### src/rtl/snn_readout_pkg.sv
// -----------------------------------------------------------------------------
// snn_readout_pkg
// Shared definitions for the SNN readout (spike count classifier) block.
//   - state_e       : controller state encoding
//   - DEF_*         : default parameter values for the readout stage
//   - cnt_sat()     : saturation value of a counter of a given width
// No ports (package).
// -----------------------------------------------------------------------------
package snn_readout_pkg;

    typedef enum logic [1:0] {
        ST_IDLE   = 2'd0,
        ST_ACCUM  = 2'd1,
        ST_ARGMAX = 2'd2,
        ST_DONE   = 2'd3
    } state_e;

    localparam int DEF_N     = 8;
    localparam int DEF_CNT_W = 6;
    localparam int DEF_WIN_W = 8;

    // All-ones value a CNT_W-wide counter sticks at.
    function automatic int cnt_sat(input int width);
        return (1 << width) - 1;
    endfunction

endpackage

### src/rtl/spike_sat_counter.sv
// -----------------------------------------------------------------------------
// spike_sat_counter
// One per-neuron spike counter. Synchronous clear has priority over increment;
// the count sticks at its all-ones value instead of wrapping.
// Ports:
//   clk      in   system clock
//   reset_n  in   asynchronous reset, active-low
//   clr_i    in   clear counter to zero
//   inc_i    in   increment by one (saturating)
//   count_o  out  current count
// -----------------------------------------------------------------------------
module spike_sat_counter
    import snn_readout_pkg::*;
#(
    parameter int CNT_W = DEF_CNT_W
) (
    input  logic             clk,
    input  logic             reset_n,
    input  logic             clr_i,
    input  logic             inc_i,
    output logic [CNT_W-1:0] count_o
);

    localparam logic [CNT_W-1:0] SAT = CNT_W'(cnt_sat(CNT_W));

    logic [CNT_W-1:0] count_q;
    logic [CNT_W-1:0] count_d;

    always_comb begin
        count_d = count_q;
        if (clr_i) begin
            count_d = '0;
        end else if (inc_i && (count_q != SAT)) begin
            count_d = count_q + CNT_W'(1);
        end
    end

    always_ff @(posedge clk or negedge reset_n) begin
        if (!reset_n) begin
            count_q <= '0;
        end else begin
            count_q <= count_d;
        end
    end

    assign count_o = count_q;

endmodule

### src/rtl/spike_count_classifier.sv
// -----------------------------------------------------------------------------
// spike_count_classifier
// Readout stage after the two-layer SNN. Counts output spikes per neuron over a
// window of valid samples, then scans the counts one neuron per cycle and
// reports the most active neuron (lowest index wins ties).
//
// Ports:
//   clk           in   system clock
//   reset_n       in   asynchronous reset, active-low
//   start         in   begin a window (accepted in IDLE only)
//   window_len    in   valid samples per window, captured on accepted start
//   spike_in      in   layer-2 spike vector
//   spike_valid   in   spike_in qualifier
//   busy          out  controller not in IDLE
//   class_valid   out  one-cycle pulse when the result outputs update
//   class_id      out  winning neuron index
//   winner_count  out  spike count of the winning neuron
//   no_spike      out  winner_count is zero
//   counts_out    out  live per-neuron counters, neuron i at [i*CNT_W +: CNT_W]
//
// state   | meaning
// --------+-----------------------------------------------------------------
// IDLE    | waiting for start; counters and results hold
// ACCUM   | counting valid samples until the window is exhausted
// ARGMAX  | sequential scan of counters, one neuron per cycle
// DONE    | final best is stable; results register on the closing edge
// -----------------------------------------------------------------------------
module spike_count_classifier
    import snn_readout_pkg::*;
#(
    parameter int N     = DEF_N,
    parameter int CNT_W = DEF_CNT_W,
    parameter int WIN_W = DEF_WIN_W
) (
    input  logic                 clk,
    input  logic                 reset_n,
    input  logic                 start,
    input  logic [WIN_W-1:0]     window_len,
    input  logic [N-1:0]         spike_in,
    input  logic                 spike_valid,
    output logic                 busy,
    output logic                 class_valid,
    output logic [$clog2(N)-1:0] class_id,
    output logic [CNT_W-1:0]     winner_count,
    output logic                 no_spike,
    output logic [N*CNT_W-1:0]   counts_out
);

    localparam int               IDX_W    = $clog2(N);
    localparam logic [IDX_W-1:0] LAST_IDX = IDX_W'(N - 1);

    state_e state_q;
    state_e state_d;

    // Control strobes decoded from the state
    logic clr_cnt;
    logic acc_en;
    logic scan_en;
    logic done;

    logic [WIN_W-1:0] remaining_q;
    logic [WIN_W-1:0] remaining_d;
    logic [IDX_W-1:0] scan_idx_q;
    logic [IDX_W-1:0] scan_idx_d;
    logic [IDX_W-1:0] best_idx_q;
    logic [IDX_W-1:0] best_idx_d;
    logic [CNT_W-1:0] best_q;
    logic [CNT_W-1:0] best_d;
    logic [CNT_W-1:0] scan_cnt;

    logic             class_valid_q;
    logic [IDX_W-1:0] class_id_q;
    logic [CNT_W-1:0] winner_count_q;
    logic             no_spike_q;

    logic [CNT_W-1:0] cnt [N];

    // ------------------------------------------------------------------
    // Per-neuron counters
    // ------------------------------------------------------------------
    for (genvar g = 0; g < N; g++) begin : g_cnt
        spike_sat_counter #(
            .CNT_W (CNT_W)
        ) u_cnt (
            .clk     (clk),
            .reset_n (reset_n),
            .clr_i   (clr_cnt),
            .inc_i   (acc_en & spike_in[g]),
            .count_o (cnt[g])
        );
        assign counts_out[g*CNT_W +: CNT_W] = cnt[g];
    end

    // ------------------------------------------------------------------
    // FSM: state register
    // ------------------------------------------------------------------
    always_ff @(posedge clk or negedge reset_n) begin
        if (!reset_n) begin
            state_q <= ST_IDLE;
        end else begin
            state_q <= state_d;
        end
    end

    // ------------------------------------------------------------------
    // FSM: next state
    // ------------------------------------------------------------------
    always_comb begin
        state_d = state_q;
        case (state_q)
            ST_IDLE: begin
                if (start) begin
                    // An empty window skips straight to the scan of zeroed counters.
                    state_d = (window_len != '0) ? ST_ACCUM : ST_ARGMAX;
                end
            end
            ST_ACCUM: begin
                if (spike_valid && (remaining_q == WIN_W'(1))) begin
                    state_d = ST_ARGMAX;
                end
            end
            ST_ARGMAX: begin
                if (scan_idx_q == LAST_IDX) begin
                    state_d = ST_DONE;
                end
            end
            ST_DONE: begin
                state_d = ST_IDLE;
            end
            default: begin
                state_d = ST_IDLE;
            end
        endcase
    end

    // ------------------------------------------------------------------
    // FSM: outputs / control strobes
    // ------------------------------------------------------------------
    always_comb begin
        busy    = (state_q != ST_IDLE);
        clr_cnt = (state_q == ST_IDLE) && start;
        acc_en  = (state_q == ST_ACCUM) && spike_valid;
        scan_en = (state_q == ST_ARGMAX);
        done    = (state_q == ST_DONE);
    end

    // ------------------------------------------------------------------
    // Window counter and argmax scan
    // ------------------------------------------------------------------
    assign scan_cnt = cnt[scan_idx_q];

    always_comb begin
        remaining_d = remaining_q;
        scan_idx_d  = scan_idx_q;
        best_d      = best_q;
        best_idx_d  = best_idx_q;

        if (clr_cnt) begin
            remaining_d = window_len;
            scan_idx_d  = '0;
        end else if (acc_en) begin
            remaining_d = remaining_q - WIN_W'(1);
        end

        if (scan_en) begin
            // Index 0 seeds the running best; strict compare keeps the lowest
            // index on ties.
            if ((scan_idx_q == '0) || (scan_cnt > best_q)) begin
                best_d     = scan_cnt;
                best_idx_d = scan_idx_q;
            end
            scan_idx_d = (scan_idx_q == LAST_IDX) ? '0 : scan_idx_q + IDX_W'(1);
        end
    end

    always_ff @(posedge clk or negedge reset_n) begin
        if (!reset_n) begin
            remaining_q <= '0;
            scan_idx_q  <= '0;
            best_q      <= '0;
            best_idx_q  <= '0;
        end else begin
            remaining_q <= remaining_d;
            scan_idx_q  <= scan_idx_d;
            best_q      <= best_d;
            best_idx_q  <= best_idx_d;
        end
    end

    // ------------------------------------------------------------------
    // Result registers: loaded on the edge that leaves DONE, held otherwise
    // ------------------------------------------------------------------
    always_ff @(posedge clk or negedge reset_n) begin
        if (!reset_n) begin
            class_valid_q  <= 1'b0;
            class_id_q     <= '0;
            winner_count_q <= '0;
            no_spike_q     <= 1'b0;
        end else begin
            class_valid_q <= done;
            if (done) begin
                class_id_q     <= best_idx_q;
                winner_count_q <= best_q;
                no_spike_q     <= (best_q == '0);
            end
        end
    end

    assign class_valid  = class_valid_q;
    assign class_id     = class_id_q;
    assign winner_count = winner_count_q;
    assign no_spike     = no_spike_q;

endmodule

### config.mk
export PLATFORM = asap7
export DESIGN_NAME = spike_count_classifier
export DESIGN_NICKNAME = d
export VERILOG_FILES = /design/src/rtl/snn_readout_pkg.sv /design/src/rtl/spike_sat_counter.sv /design/src/rtl/spike_count_classifier.sv
export SDC_FILE = /design/constraint.sdc
export NUM_CORES = 1
export LEC_CHECK = 0
export CAP_MARGIN = 10
export CORE_MARGIN = 0.75
export CORE_UTILIZATION = 60
export CORNER = TC
export DETAILED_ROUTE_END_ITERATION = 10
export DONT_BUFFER_PORTS = 1
export PLACE_DENSITY = 0.78
export SETUP_SLACK_MARGIN = 40.0
export SLEW_MARGIN = 20
export SYNTH_ARGS = -nofsm -noshare
export SYNTH_HDL_FRONTEND = slang
export SYNTH_HIERARCHICAL = 1
export SYNTH_MINIMUM_KEEP_SIZE = 0
export SYNTH_SLANG_ARGS = --single-unit
### constraint.sdc
# times in ps, capacitances in fF
create_clock -name clk -period 870 [get_ports clk]
set_input_delay 130.5 -clock clk [delete_from_list [all_inputs] [get_ports clk]]
set_output_delay 130.5 -clock clk [all_outputs]
set_load 1 [all_outputs]
==> results of run 1 <==
==> critical path: cells and delay by family (launching register included) <==
kind | cells | cell delay, ps
AOI/OAI and AO/OA | 6 | 252
buffers and inverters | 1 | 82
DFF | 1 | 158
==> cell usage in the layout, fill, tap and decap left out, types with 3 or more instances in the layout <==
cell type	netlist	routed
AO21x1	31	31
OA21x2	23	23
AND2x2	21	21
OR5x1	3	3
OA211x2	39	39
NOR2x1	10	10
BUFx4	0	9
OR2x2	15	15
OR3x1	39	39
DFFASRHQNx1	81	81
AO221x1	3	3
OR4x1	7	7
OR4x2	8	8
NOR3x1	9	9
AO33x2	3	3
AND3x1	20	20
INVx1	107	107
AO32x1	5	5
NAND2x1	42	42
OAI21x1	16	16
AOI22x1	3	3
AOI21x1	19	19
AOI211x1	25	25
TIEHIx1	9	81
BUFx10	0	3
AND4x1	10	10
AND5x1	10	10
==> cell families after synthesis <==
family,count (synthesis)
DFF,81
AOI/OAI and AO/OA,175
and+or+nand+nor,195
adders and majority gates,2
other,9
buffers and inverters,126
==> through the flow <==
step / area (um2) / util / hold WS [ps] / power (uW) / std cells
3_5_place_dp: 81.81 / 0.6517 / 66.91 / 486.6 / 726
6_report: 83.65 / 0.6663 / 39.30 / 559.2 / 742
3_3_place_gp: 81.81 / 0.6517 / 66.60 / 480.8 / 726
2_1_floorplan: 80.86 / - / 64.57 / 462.5 / 660
5_1_grt: 83.65 / 0.6663 / 33.93 / 581.0 / 742
4_1_cts: 83.65 / 0.6663 / 36.90 / 558.0 / 742
==> cell type report <==
class | instances | share of cell area
Multi-Input combinational cell | 372 | 0.4816
Sequential cell | 81 | 0.3671
Inverter | 109 | 0.05735
Tie cell | 81 | 0.04236
Tap cell | 82 | 0.02859
Clock buffer | 13 | 0.01917
Clock inverter | 3 | 0.002789
Timing Repair Buffer | 1 | 0.001046
==> power by group through the flow <==
stage / registers, uW / clock network, uW / logic, uW
detailed placement: 192 / 0 / 295
floorplan: 173 / 0 / 290
global placement: 191 / 0 / 290
global route: 193 / 77.1 / 311
CTS: 189 / 73.6 / 295
finish: 190 / 73.0 / 296
==> registers in the layout, summed over array words and instances, names as in the netlist, 2 cells and up <==
register,cells
remaining_q,8
g_cnt.u_cnt/count_o,48
best_q,6
best_idx_q,3
state_q,2
winner_count,6
class_id,3
scan_idx_q,3
==> metal layers <==
metal,global-route usage,vias up,share of wire
M7,0,-,0
M6,0,0,0
M5,0.04385,0,0.042
M4,0.03401,68,0.10
M3,0.2404,449,0.50
M2,0.2633,3187,0.35
M1,-,2121,-
==> worst min path at each step <==
stage               slack, ps  depth (start not counted)                        end
finish                     39                          0  g_cnt[5].u_cnt/count_o[0]
global placement           67                          1  g_cnt[7].u_cnt/count_o[4]
floorplan                  65                          1  g_cnt[0].u_cnt/count_o[4]
CTS                        37                          0  g_cnt[5].u_cnt/count_o[0]
global route               34                          0  g_cnt[5].u_cnt/count_o[0]
detailed placement         67                          1  g_cnt[7].u_cnt/count_o[4]
==> impl_metrics.csv, run 1 <==
group,metric,value,unit
setup_path,worstReg2RegEnd,"best_q[4]",
yosys,largest_area_contributor_in_the_netlist,"DFFASRHQNx1",
yosys,synthesized_area,77.71,um2
floorplanning,die-area,165.9,um2
worst_hold_path,hold_path_class,"input pin to async pin",
floorplanning,die_x,12.88,um
cts,cts-resized-gates,0,
cts,cts_root_buf,"BUFx4",
yosys,ys_ff_latch,81,
cts,cts_inserted_buffers,9,
power,power.sequential.fraction,0.340,
setup_path,endpoint_kind_of_the_worst_setup_timing_path,"register",
yosys,synth_top_area_frac,0.3951,
sta,setup_tns,0,ps
yosys,synth_sequential_area_ratio,0.3951,
floorplanning,ios,80,
cts,sink_count,81,
detailed_routing,drc,0,
global_routing,number_of_global_route_vias_before_repair,5240,
setup_path,crit_path_max_incr_delay,158,ps
global_routing,gr-total-overflow,0,
sta,post-route-min-period,507.9,ps
floorplanning,initial_utilization,0.6190,
global_routing,grt_first_pass_wirelength,2.508,mm
sta,fmax,1969,MHz
setup_path,r2r_cells,7,
final_layout,filler_cell_count,688,
setup_path,library_cell_appearing_most_often_on_the_critical_path,"OA211x2",
setup_path,timing.reg2reg.setup_slack,362,ps
power,cellInternalPower,304.4,uW
floorplanning,fp.coreArea,125.5,um2
setup_path,crit_path_launch_type,"register",
sta,period_share,0.5838,
final_layout,multi_input_area,40.28,um2
power,power-per-cell-area,6685,nW/um2
floorplanning,die_y,12.88,um
sta,worst_slew_pin_slew,241.7,ps
floorplanning,row_count,41,
setup_path,cpMaxStageDelayCell,"DFFASRHQNx1",
run,max_cap_viol_count,0,
setup_path,timing.critical_path.from,"scan_idx_q[0]",
final_layout,area.sequential,30.71,um2
sta,maxSlewViolCount,0,
cts,cts_hold_buf,0,
yosys,synth_simple_gate_area_frac,0.2398,
place,io_buffers,0,
power,swShare,0.4555,
detailed_routing,m4WireLength,163,um
power,clock_group_share_of_total_power,0.130,
setup_path,maximum_fanout_encountered_on_the_critical_timing_path,33,
detailed_routing,drt_pass1_iterations,4,
sta,final_hold_viol_count,0,
power,p_comb_frac,0.530,
sta,worst_clock_skew,5.192,ps
sta,rsz0062_at_grt,"false",
sta,final-setup-viol-count,0,
final_layout,num_antenna_cells,0,
yosys,yosys-top-cells-count,"INVx1 (107), DFFASRHQNx1 (81), NAND2x1 (42), OA211x2 (39), OR3x1 (39)",
yosys,synth_comb_area_leader,"compound AO/OA/AOI/OAI gates",
place,hpwl,1.171,mm
cts,clock_tree.htree_level_count,3,
yosys,syn_avg_cell_area,0.1322,um2
cts,tritoncts,"done",
yosys,yosys.area_share.xor_xnor,0,
cts,reg_clk_slew_reported_paths,24,ps
yosys,netlist_top_cells_area,"DFFASRHQNx1 (40%), INVx1 (6.0%), OA211x2 (5.9%)",
sta,post-route-worst-setup-slack,362.1,ps
setup_path,timing.critical_path.cells,"INVx2 -> OA211x2 -> OAI21x1 -> AO33x2 -> AOI21x1 -> OA22x2 -> OA211x2",
power,switching_power,254.7,uW
yosys,synth-async-reset-ratio,1.000,
place,pre_cts_slack,376.2,ps
detailed_routing,drt_iter0_markers,152,
detailed_routing,routed_wl,1.564,mm
detailed_routing,antenna_violating_nets_post_route,0,
global_routing,grt_max_degree,82,
detailed_routing,wirelength_m2,549,um
setup_path,cp.required,927,ps
power,irDropWorstVdd,1831,uV
yosys,syn_inst,588,
final_layout,area_delta_synth_final,7.637,%
yosys,synth_compound_area_frac,0.2752,
setup_path,cp_data_arrival_time,565,ps
setup_path,setup.worst_path.class,"register to register",
yosys,synth.most_common_cell,"INVx1",
run_status,outcome,"finished clean",
final_layout,final_nets,675,
detailed_routing,routed-wl-m3,786,um
sta,max_slew_margin,0.2446,
yosys,number_of_unique_standard_cell_types_used_by_synthesis,37,
place,finalWeightedCongestion,0.6237,
cts,clock_latency,65,ps
setup_path,crit_end,"best_q[4]",
cts,cts_setup_buffers,0,
cts,clk_path_buf_depth,2,
yosys,count_of_synthesis_stage_warnings_from_yosys,40,
detailed_routing,vias,5825,
detailed_routing,detail_route.vias_per_cell,7.850,
yosys,synthAdderAreaFrac,0.003377,
yosys,postSynth.topFlopCell,"DFFASRHQNx1",
setup_path,crit-reg2reg-launch,"scan_idx_q[0]",
final_layout,layout-drive-gt1-share,0.2076,
global_routing,global_routing_usage_summed_across_all_routing_layers,0.1182,
power,leakagePower,0.05498,uW
detailed_routing,average_wire_per_standard_cell,2.108,um
(Power assumes the default switching activity.)
==> run 2: changes to the inputs <==
--- a/config.mk
+++ b/config.mk
@@ -5,13 +5,14 @@
 export SDC_FILE = /design/constraint.sdc
 export NUM_CORES = 1
 export LEC_CHECK = 0
+export ABC_AREA = 1
 export CAP_MARGIN = 10
 export CORE_MARGIN = 0.75
-export CORE_UTILIZATION = 60
+export CORE_UTILIZATION = 58
 export CORNER = TC
 export DETAILED_ROUTE_END_ITERATION = 10
 export DONT_BUFFER_PORTS = 1
-export PLACE_DENSITY = 0.78
+export PLACE_DENSITY = 0.79
 export SETUP_SLACK_MARGIN = 40.0
 export SLEW_MARGIN = 20
 export SYNTH_ARGS = -nofsm -noshare
==> constraint.sdc (replaced) <==
# times in ps, capacitances in fF
create_clock -name clk -period 430 [get_ports clk]
set_input_delay 64.5 -clock clk [delete_from_list [all_inputs] [get_ports clk]]
set_output_delay 64.5 -clock clk [all_outputs]
set_load 1 [all_outputs]
==> impl_metrics.csv, run 2 <==
group,metric,value,unit
detailed_routing,average_wire_per_standard_cell,1.903,um
global_routing,global_routing_usage_summed_across_all_routing_layers,0.1060,
floorplanning,ios,80,
run_status,outcome,"finished clean",
cts,cts_root_buf,"BUFx4",
sta,maxSlewViolCount,0,
setup_path,timing.critical_path.cells,"INVx4 -> NOR2x1 -> NOR2x1 -> NOR2x1 -> OAI21x1 -> AND2x2 -> AOI21x1 -> OAI21x1 -> AOI21x1 -> NOR2x2",
final_layout,filler_cell_count,849,
cts,clock_tree.htree_level_count,3,
setup_path,library_cell_appearing_most_often_on_the_critical_path,"NOR2x1",
yosys,synth-async-reset-ratio,1.000,
setup_path,r2r_cells,10,
setup_path,path_depth,10,
global_routing,number_of_global_route_vias_before_repair,5877,
place,hpwl,1.400,mm
sta,fmax,2752,MHz
detailed_routing,antenna_violating_nets_post_route,0,
power,leakagePower,0.06999,uW
yosys,largest_area_contributor_in_the_netlist,"DFFASRHQNx1",
setup_path,crit_end,"best_idx_q[2]",
worst_hold_path,hold_path_class,"input pin to async pin",
detailed_routing,vias,6146,
yosys,ys_ff_latch,81,
final_layout,largest_register_ff_count,48,
sta,post-route-worst-setup-slack,66.65,ps
final_layout,num_antenna_cells,0,
sta,post-route-min-period,363.4,ps
sta,setup_tns,0,ps
place,io_buffers,0,
yosys,postSynth.topFlopCell,"DFFASRHQNx1",
yosys,yosys.area_share.xor_xnor,0.03541,
final_layout,final_cell_mix,"NOR2x1 (112), INVx1 (110), AOI21x1 (84), DFFASRHQNx1 (81), TIEHIx1 (81)",
power,cellInternalPower,619.4,uW
power,swShare,0.5140,
power,irDropWorstVdd,4988,uV
setup_path,crit_path_max_incr_delay,80,ps
floorplanning,die-area,204.6,um2
global_routing,grt_max_degree,82,
setup_path,setup.worst_path.class,"register to register",
cts,sink_count,81,
yosys,yosys-top-cells-count,"NOR2x1 (112), INVx1 (110), AOI21x1 (84), DFFASRHQNx1 (81), OAI21x1 (74)",
yosys,number_of_unique_standard_cell_types_used_by_synthesis,31,
yosys,synth_top_area_frac,0.3229,
sta,rsz0062_at_grt,"false",
setup_path,critPathTopFamily,"compound AO/OA/AOI/OAI gates",
cts,clk_path_buf_depth,2,
sta,period_share,0.8450,
sta,final-setup-viol-count,0,
power,p_comb_frac,0.635,
place,pre_cts_slack,42.51,ps
floorplanning,fp.coreArea,162.4,um2
cts,cts_inserted_buffers,9,
yosys,synth.most_common_cell,"NOR2x1",
final_layout,layout-drive-gt1-share,0.1890,
sta,worst_slew_pin_slew,194.0,ps
yosys,synthesized_area,95.11,um2
power,power-per-cell-area,12650,nW/um2
yosys,synth_sequential_area_ratio,0.3229,
detailed_routing,routed_wl,1.739,mm
cts,clock_latency,65,ps
setup_path,crit-reg2reg-launch,"scan_idx_q[0]",
yosys,syn_avg_cell_area,0.1268,um2
yosys,syn_inst,750,
sta,max_slew_margin,0.3937,
sta,final_hold_viol_count,0,
setup_path,cp_data_arrival_time,410,ps
detailed_routing,drc,0,
power,clock_group_share_of_total_power,0.114,
detailed_routing,drt_pass1_iterations,3,
final_layout,commonest_non_fill_non_tap_cell_in_the_layout,"NOR2x1",
cts,tritoncts,"done",
setup_path,crit_path_launch_type,"register",
final_layout,area_delta_synth_final,5.933,%
setup_path,timing.critical_path.buf_inv,1,
power,switching_power,655.2,uW
setup_path,maximum_fanout_encountered_on_the_critical_timing_path,24,
detailed_routing,drt_iter0_markers,151,
floorplanning,die_y,14.31,um
sta,worst_clock_skew,4.702,ps
floorplanning,row_count,47,
yosys,synth_compound_area_frac,0.2298,
setup_path,endpoint_kind_of_the_worst_setup_timing_path,"register",
floorplanning,die_x,14.31,um
setup_path,worstReg2RegEnd,"best_idx_q[2]",
yosys,synth_simple_gate_area_frac,0.3095,
setup_path,timing.reg2reg.setup_slack,67,ps
yosys,netlist_top_cells_area,"DFFASRHQNx1 (32%), AOI21x1 (10%), NOR2x1 (10%)",
setup_path,cpMaxStageDelayCell,"DFFASRHQNx1",
power,power.sequential.fraction,0.251,
global_routing,grt_first_pass_wirelength,2.814,mm
yosys,count_of_synthesis_stage_warnings_from_yosys,40,
yosys,synth_comb_area_leader,"simple AND/OR/NAND/NOR gates",
yosys,synthAdderAreaFrac,0,
run,max_cap_viol_count,0,
floorplanning,initial_utilization,0.5856,
setup_path,cp.required,476,ps
cts,reg_clk_slew_reported_paths,25,ps
final_layout,final_nets,836,
global_routing,gr-total-overflow,0,
setup_path,timing.critical_path.from,"scan_idx_q[0]",
place,finalWeightedCongestion,0.6014,
detailed_routing,detail_route.vias_per_cell,6.724,
-- run 2: timing repair --
action / CTS / global route
setup buffers: 0 / 1
setup endpoints to repair: 0 / 9
hold buffers: 2 / 0
hold endpoints to repair: 82 / 0
-- run 2: cells by family (layout without fill, tap and decap cells) --
group / after synthesis / after routing
buf+inv: 160 / 158
other cells: 9 / 81
xor+xnor: 21 / 21
flops: 81 / 81
compound gates: 191 / 191
simple gates: 288 / 288
-- run 2: metal layers --
| metal | routed length [um] | global-route usage | vias up |
|---|---|---|---|
| M7 | 0 | 0 | - |
| M6 | 0 | 0 | 0 |
| M5 | 47 | 0.02649 | 0 |
| M4 | 172 | 0.03052 | 51 |
| M3 | 904 | 0.2261 | 338 |
| M2 | 614 | 0.2319 | 3382 |
| M1 | - | - | 2375 |
-- run 2: worst min path at each step --
stage,start,depth (start not counted),to,slack (ps)
after floorplan,reset_n,0,best_idx_q[0],43
after global placement,reset_n,0,class_valid,46
after detailed placement,reset_n,0,winner_count[0],45
after CTS,window_len[5],1,remaining_q[5],5
after global routing,window_len[5],1,remaining_q[5],3
final,reset_n,1,class_valid,3
-- run 2: power by group through the flow --
| stage | combinational (uW) | sequential [uW] | clock, uW |
|---|---|---|---|
| detailed placement | 793 | 326 | 0 |
| floorplan | 772 | 318 | 0 |
| global route | 847 | 325 | 154 |
| finish | 809 | 320 | 145 |
| CTS | 800 | 321 | 147 |
| global placement | 780 | 325 | 0 |
-- run 2: area by class of cell --
type,instances,area (um2),share of cell area
clock buffers,14,1.648,0.01635
clock inverters,1,0.08748,0.0008683
inverters,130,6.036,0.05991
multi-input cells,500,54.66,0.5425
flip-flops and latches,81,30.71,0.3048
well taps,94,2.741,0.02721
tie cells,81,3.543,0.03517
repair buffers,13,1.327,0.01317
-- run 2: worst reg2reg max path: stages, from the launching register on --
cell and delay, ps:
DFFASRHQNx1 80, INVx4 45, NOR2x1 25, NOR2x1 24, NOR2x1 24, OAI21x1 22
AND2x2 26, AOI21x1 11, OAI21x1 49, AOI21x1 27, NOR2x2 13
-- run 2: per-stage QoR --
| step | instances | cell area, um2 | total power [uW] | hold WS [ps] | utilization |
|---|---|---|---|---|---|
| 2_1_floorplan | 822 | 98.25 | 1091 | 43.34 | - |
| 3_3_place_gp | 896 | 98.62 | 1105 | 45.86 | 0.6072 |
| 3_5_place_dp | 896 | 98.62 | 1120 | 45.39 | 0.6072 |
| 4_1_cts | 913 | 100.6 | 1267 | 5.060 | 0.6194 |
| 5_1_grt | 914 | 100.7 | 1326 | 2.584 | 0.6203 |
| 6_report | 914 | 100.7 | 1275 | 2.805 | 0.6203 |
==> run 3: changes to the inputs <==
==> constraint.sdc (replaced) <==
# times in ps, capacitances in fF
create_clock -name clk -period 290 [get_ports clk]
set_input_delay 43.5 -clock clk [delete_from_list [all_inputs] [get_ports clk]]
set_output_delay 43.5 -clock clk [all_outputs]
set_load 1 [all_outputs]
==> impl_metrics.csv, run 3 (synthesis gave the netlist of run 2 again) <==
group,metric,value,unit
setup_path,cpMaxStageDelayCell,"DFFASRHQNx1",
sta,period_share,1.153,
sta,post-route-worst-setup-slack,-44.38,ps
setup_path,cp_data_arrival_time,382,ps
global_routing,grt_first_pass_wirelength,3.145,mm
final_layout,commonest_non_fill_non_tap_cell_in_the_layout,"BUFx3",
setup_path,timing.critical_path.cells,"BUFx3 -> INVx5 -> BUFx6f -> NOR2x1 -> NOR2x1 -> NOR2x1 -> OAI21x1 -> AND2x2 -> AOI21x1 -> OAI21x1 -> BUFx6f -> AOI21x1 -> NOR2x2",
run_status,violations,"setup timing",
place,finalWeightedCongestion,0.6112,
setup_path,maximum_fanout_encountered_on_the_critical_timing_path,9,
place,hpwl,1.509,mm
sta,setup_tns,-394.6,ps
detailed_routing,detail_route.vias_per_cell,6.554,
floorplanning,fp.coreArea,162.4,um2
power,power-per-cell-area,19220,nW/um2
global_routing,global_routing_usage_summed_across_all_routing_layers,0.1181,
detailed_routing,drt_iter0_markers,144,
cts,tritoncts,"done",
sta,worst_slew_pin_slew,136.5,ps
sta,maxSlewViolCount,0,
global_routing,gr-total-overflow,0,
final_layout,final_cell_mix,"BUFx3 (112), NOR2x1 (109), INVx1 (98), AOI21x1 (84)",
place,postPlaceCellArea,108.9,um2
cts,sink_count,81,
floorplanning,die-area,204.6,um2
detailed_routing,drc,0,
run,max_cap_viol_count,0,
cts,clock_tree.htree_level_count,3,
sta,final_hold_viol_count,0,
cts,cts_inserted_buffers,9,
global_routing,number_of_global_route_vias_before_repair,6645,
final_layout,layout-drive-gt1-share,0.3302,
setup_path,crit_path_launch_type,"register",
final_layout,multi_input_area,55.81,um2
setup_path,cp.required,337,ps
cts,reg_clk_slew_reported_paths,26,ps
detailed_routing,antenna_violating_nets_post_route,0,
detailed_routing,average_wire_per_standard_cell,1.868,um
setup_path,crit_path_max_incr_delay,66,ps
cts,cts_root_buf,"BUFx4",
floorplanning,initial_utilization,0.5856,
final_layout,filler_cell_count,809,
floorplanning,die_x,14.31,um
power,irDropWorstVdd,7065,uV
sta,fmax,2991,MHz
sta,post-route-min-period,334.4,ps
sta,final-setup-viol-count,9,
final_layout,area_delta_synth_final,22.64,%
cts,clock_latency,66,ps
sta,rsz0062_at_grt,"true",
sta,worst_clock_skew,5.146,ps
detailed_routing,routed_wl,1.974,mm
detailed_routing,vias,6928,
final_layout,area.sequential,30.71,um2
setup_path,library_cell_appearing_most_often_on_the_critical_path,"NOR2x1",
final_layout,num_antenna_cells,0,
setup_path,setup.worst_path.class,"register to register",
final_layout,final_nets,979,
global_routing,grt_max_degree,82,
run_status,outcome,"complete, but fails checks",
final_layout,post-route-cell-area,116.6,um2
floorplanning,ios,80,
detailed_routing,drt_pass1_iterations,4,
floorplanning,row_count,47,
final_layout,largest_register_ff_count,48,
setup_path,endpoint_kind_of_the_worst_setup_timing_path,"register",
cts,clk_path_buf_depth,2,
floorplanning,die_y,14.31,um
power,leakagePower,0.09956,uW
worst_hold_path,hold_path_class,"input pin to async pin",
place,io_buffers,0,
sta,max_slew_margin,0.5736,
[run 3: cell types whose count changed in the layout (fill, tap and decap cells not counted), sizes merged]
cell  change
BUF     +142
INV       +1
[run 3: report_power, final]
group,switching (uW),leakage [uW],internal [uW]
Sequential,65.3,0.0126,386
Combinational,897,0.0846,669
Clock,112,0.00231,112
[run 3: metal layers]
metal / vias up / routed length (um) / track usage
M5: 0 / 60 / 0.03030
M2: 3800 / 652 / 0.2516
M6: 0 / 0 / 0
M1: 2659 / - / -
M7: - / 0 / 0
M3: 406 / 1042 / 0.2583
M4: 63 / 218 / 0.03187
[run 3: layout make-up]
cell class	instances	share of cell area
clock buffers	14	0.01500
repair inverters	1	0.0006250
inverters	130	0.05550
multi-input cells	500	0.4785
well taps	94	0.02350
repair buffers	155	0.1326
tie cells	81	0.03038
clock inverters	1	0.0006250
flip-flops and latches	81	0.2633
[run 3: worst paths after layout]
path	startpoint	end	slack [ps]	cells after the start
hold / removal	reset_n	g_cnt[3].u_cnt/count_o[1]	1	2
max in group asynchronous	reset_n	remaining_q[6]	242	2
setup / recovery	scan_idx_q[0]	best_idx_q[2]	-44	13
hold reg to reg	no_spike	no_spike	59	1
setup reg to reg	scan_idx_q[0]	best_idx_q[2]	-44	13
min in group clk	window_len[6]	remaining_q[6]	13	3
[run 3: worst max-delay path: cells and delay by family (launching register included)]
| family | cells | cell delay (ps) |
|---|---|---|
| buf+inv | 4 | 93 |
| simple gates | 5 | 91 |
| flops | 1 | 66 |
| compound gates | 4 | 61 |
[run 3: stage by stage]
| stage | total power [uW] | util | setup slack (ps) | cells | hold WS [ps] |
|---|---|---|---|---|---|
| 6_report | 2242 | 0.7182 | -44.38 | 1057 | 1.154 |
| 5_1_grt | 2325 | 0.7182 | -55.18 | 1057 | 2.044 |
| 4_1_cts | 2185 | 0.7075 | -33.87 | 1050 | 1.088 |
| 3_5_place_dp | 1849 | 0.6703 | -52.64 | 997 | 24.54 |
| 3_3_place_gp | 1823 | 0.6703 | -48.88 | 997 | 24.63 |
| 2_1_floorplan | 1636 | - | -36.21 | 822 | 22.34 |
[run 3: what timing repair did]
item | 4_1_cts | 5_1_grt
endpoints found under the hold margin | 90 | 1
gates cloned | 2 | 2
hold buffers | 13 | 1
pin swaps | 25 | 47
setup buffers | 23 | 4
endpoints found under the setup margin | 51 | 62
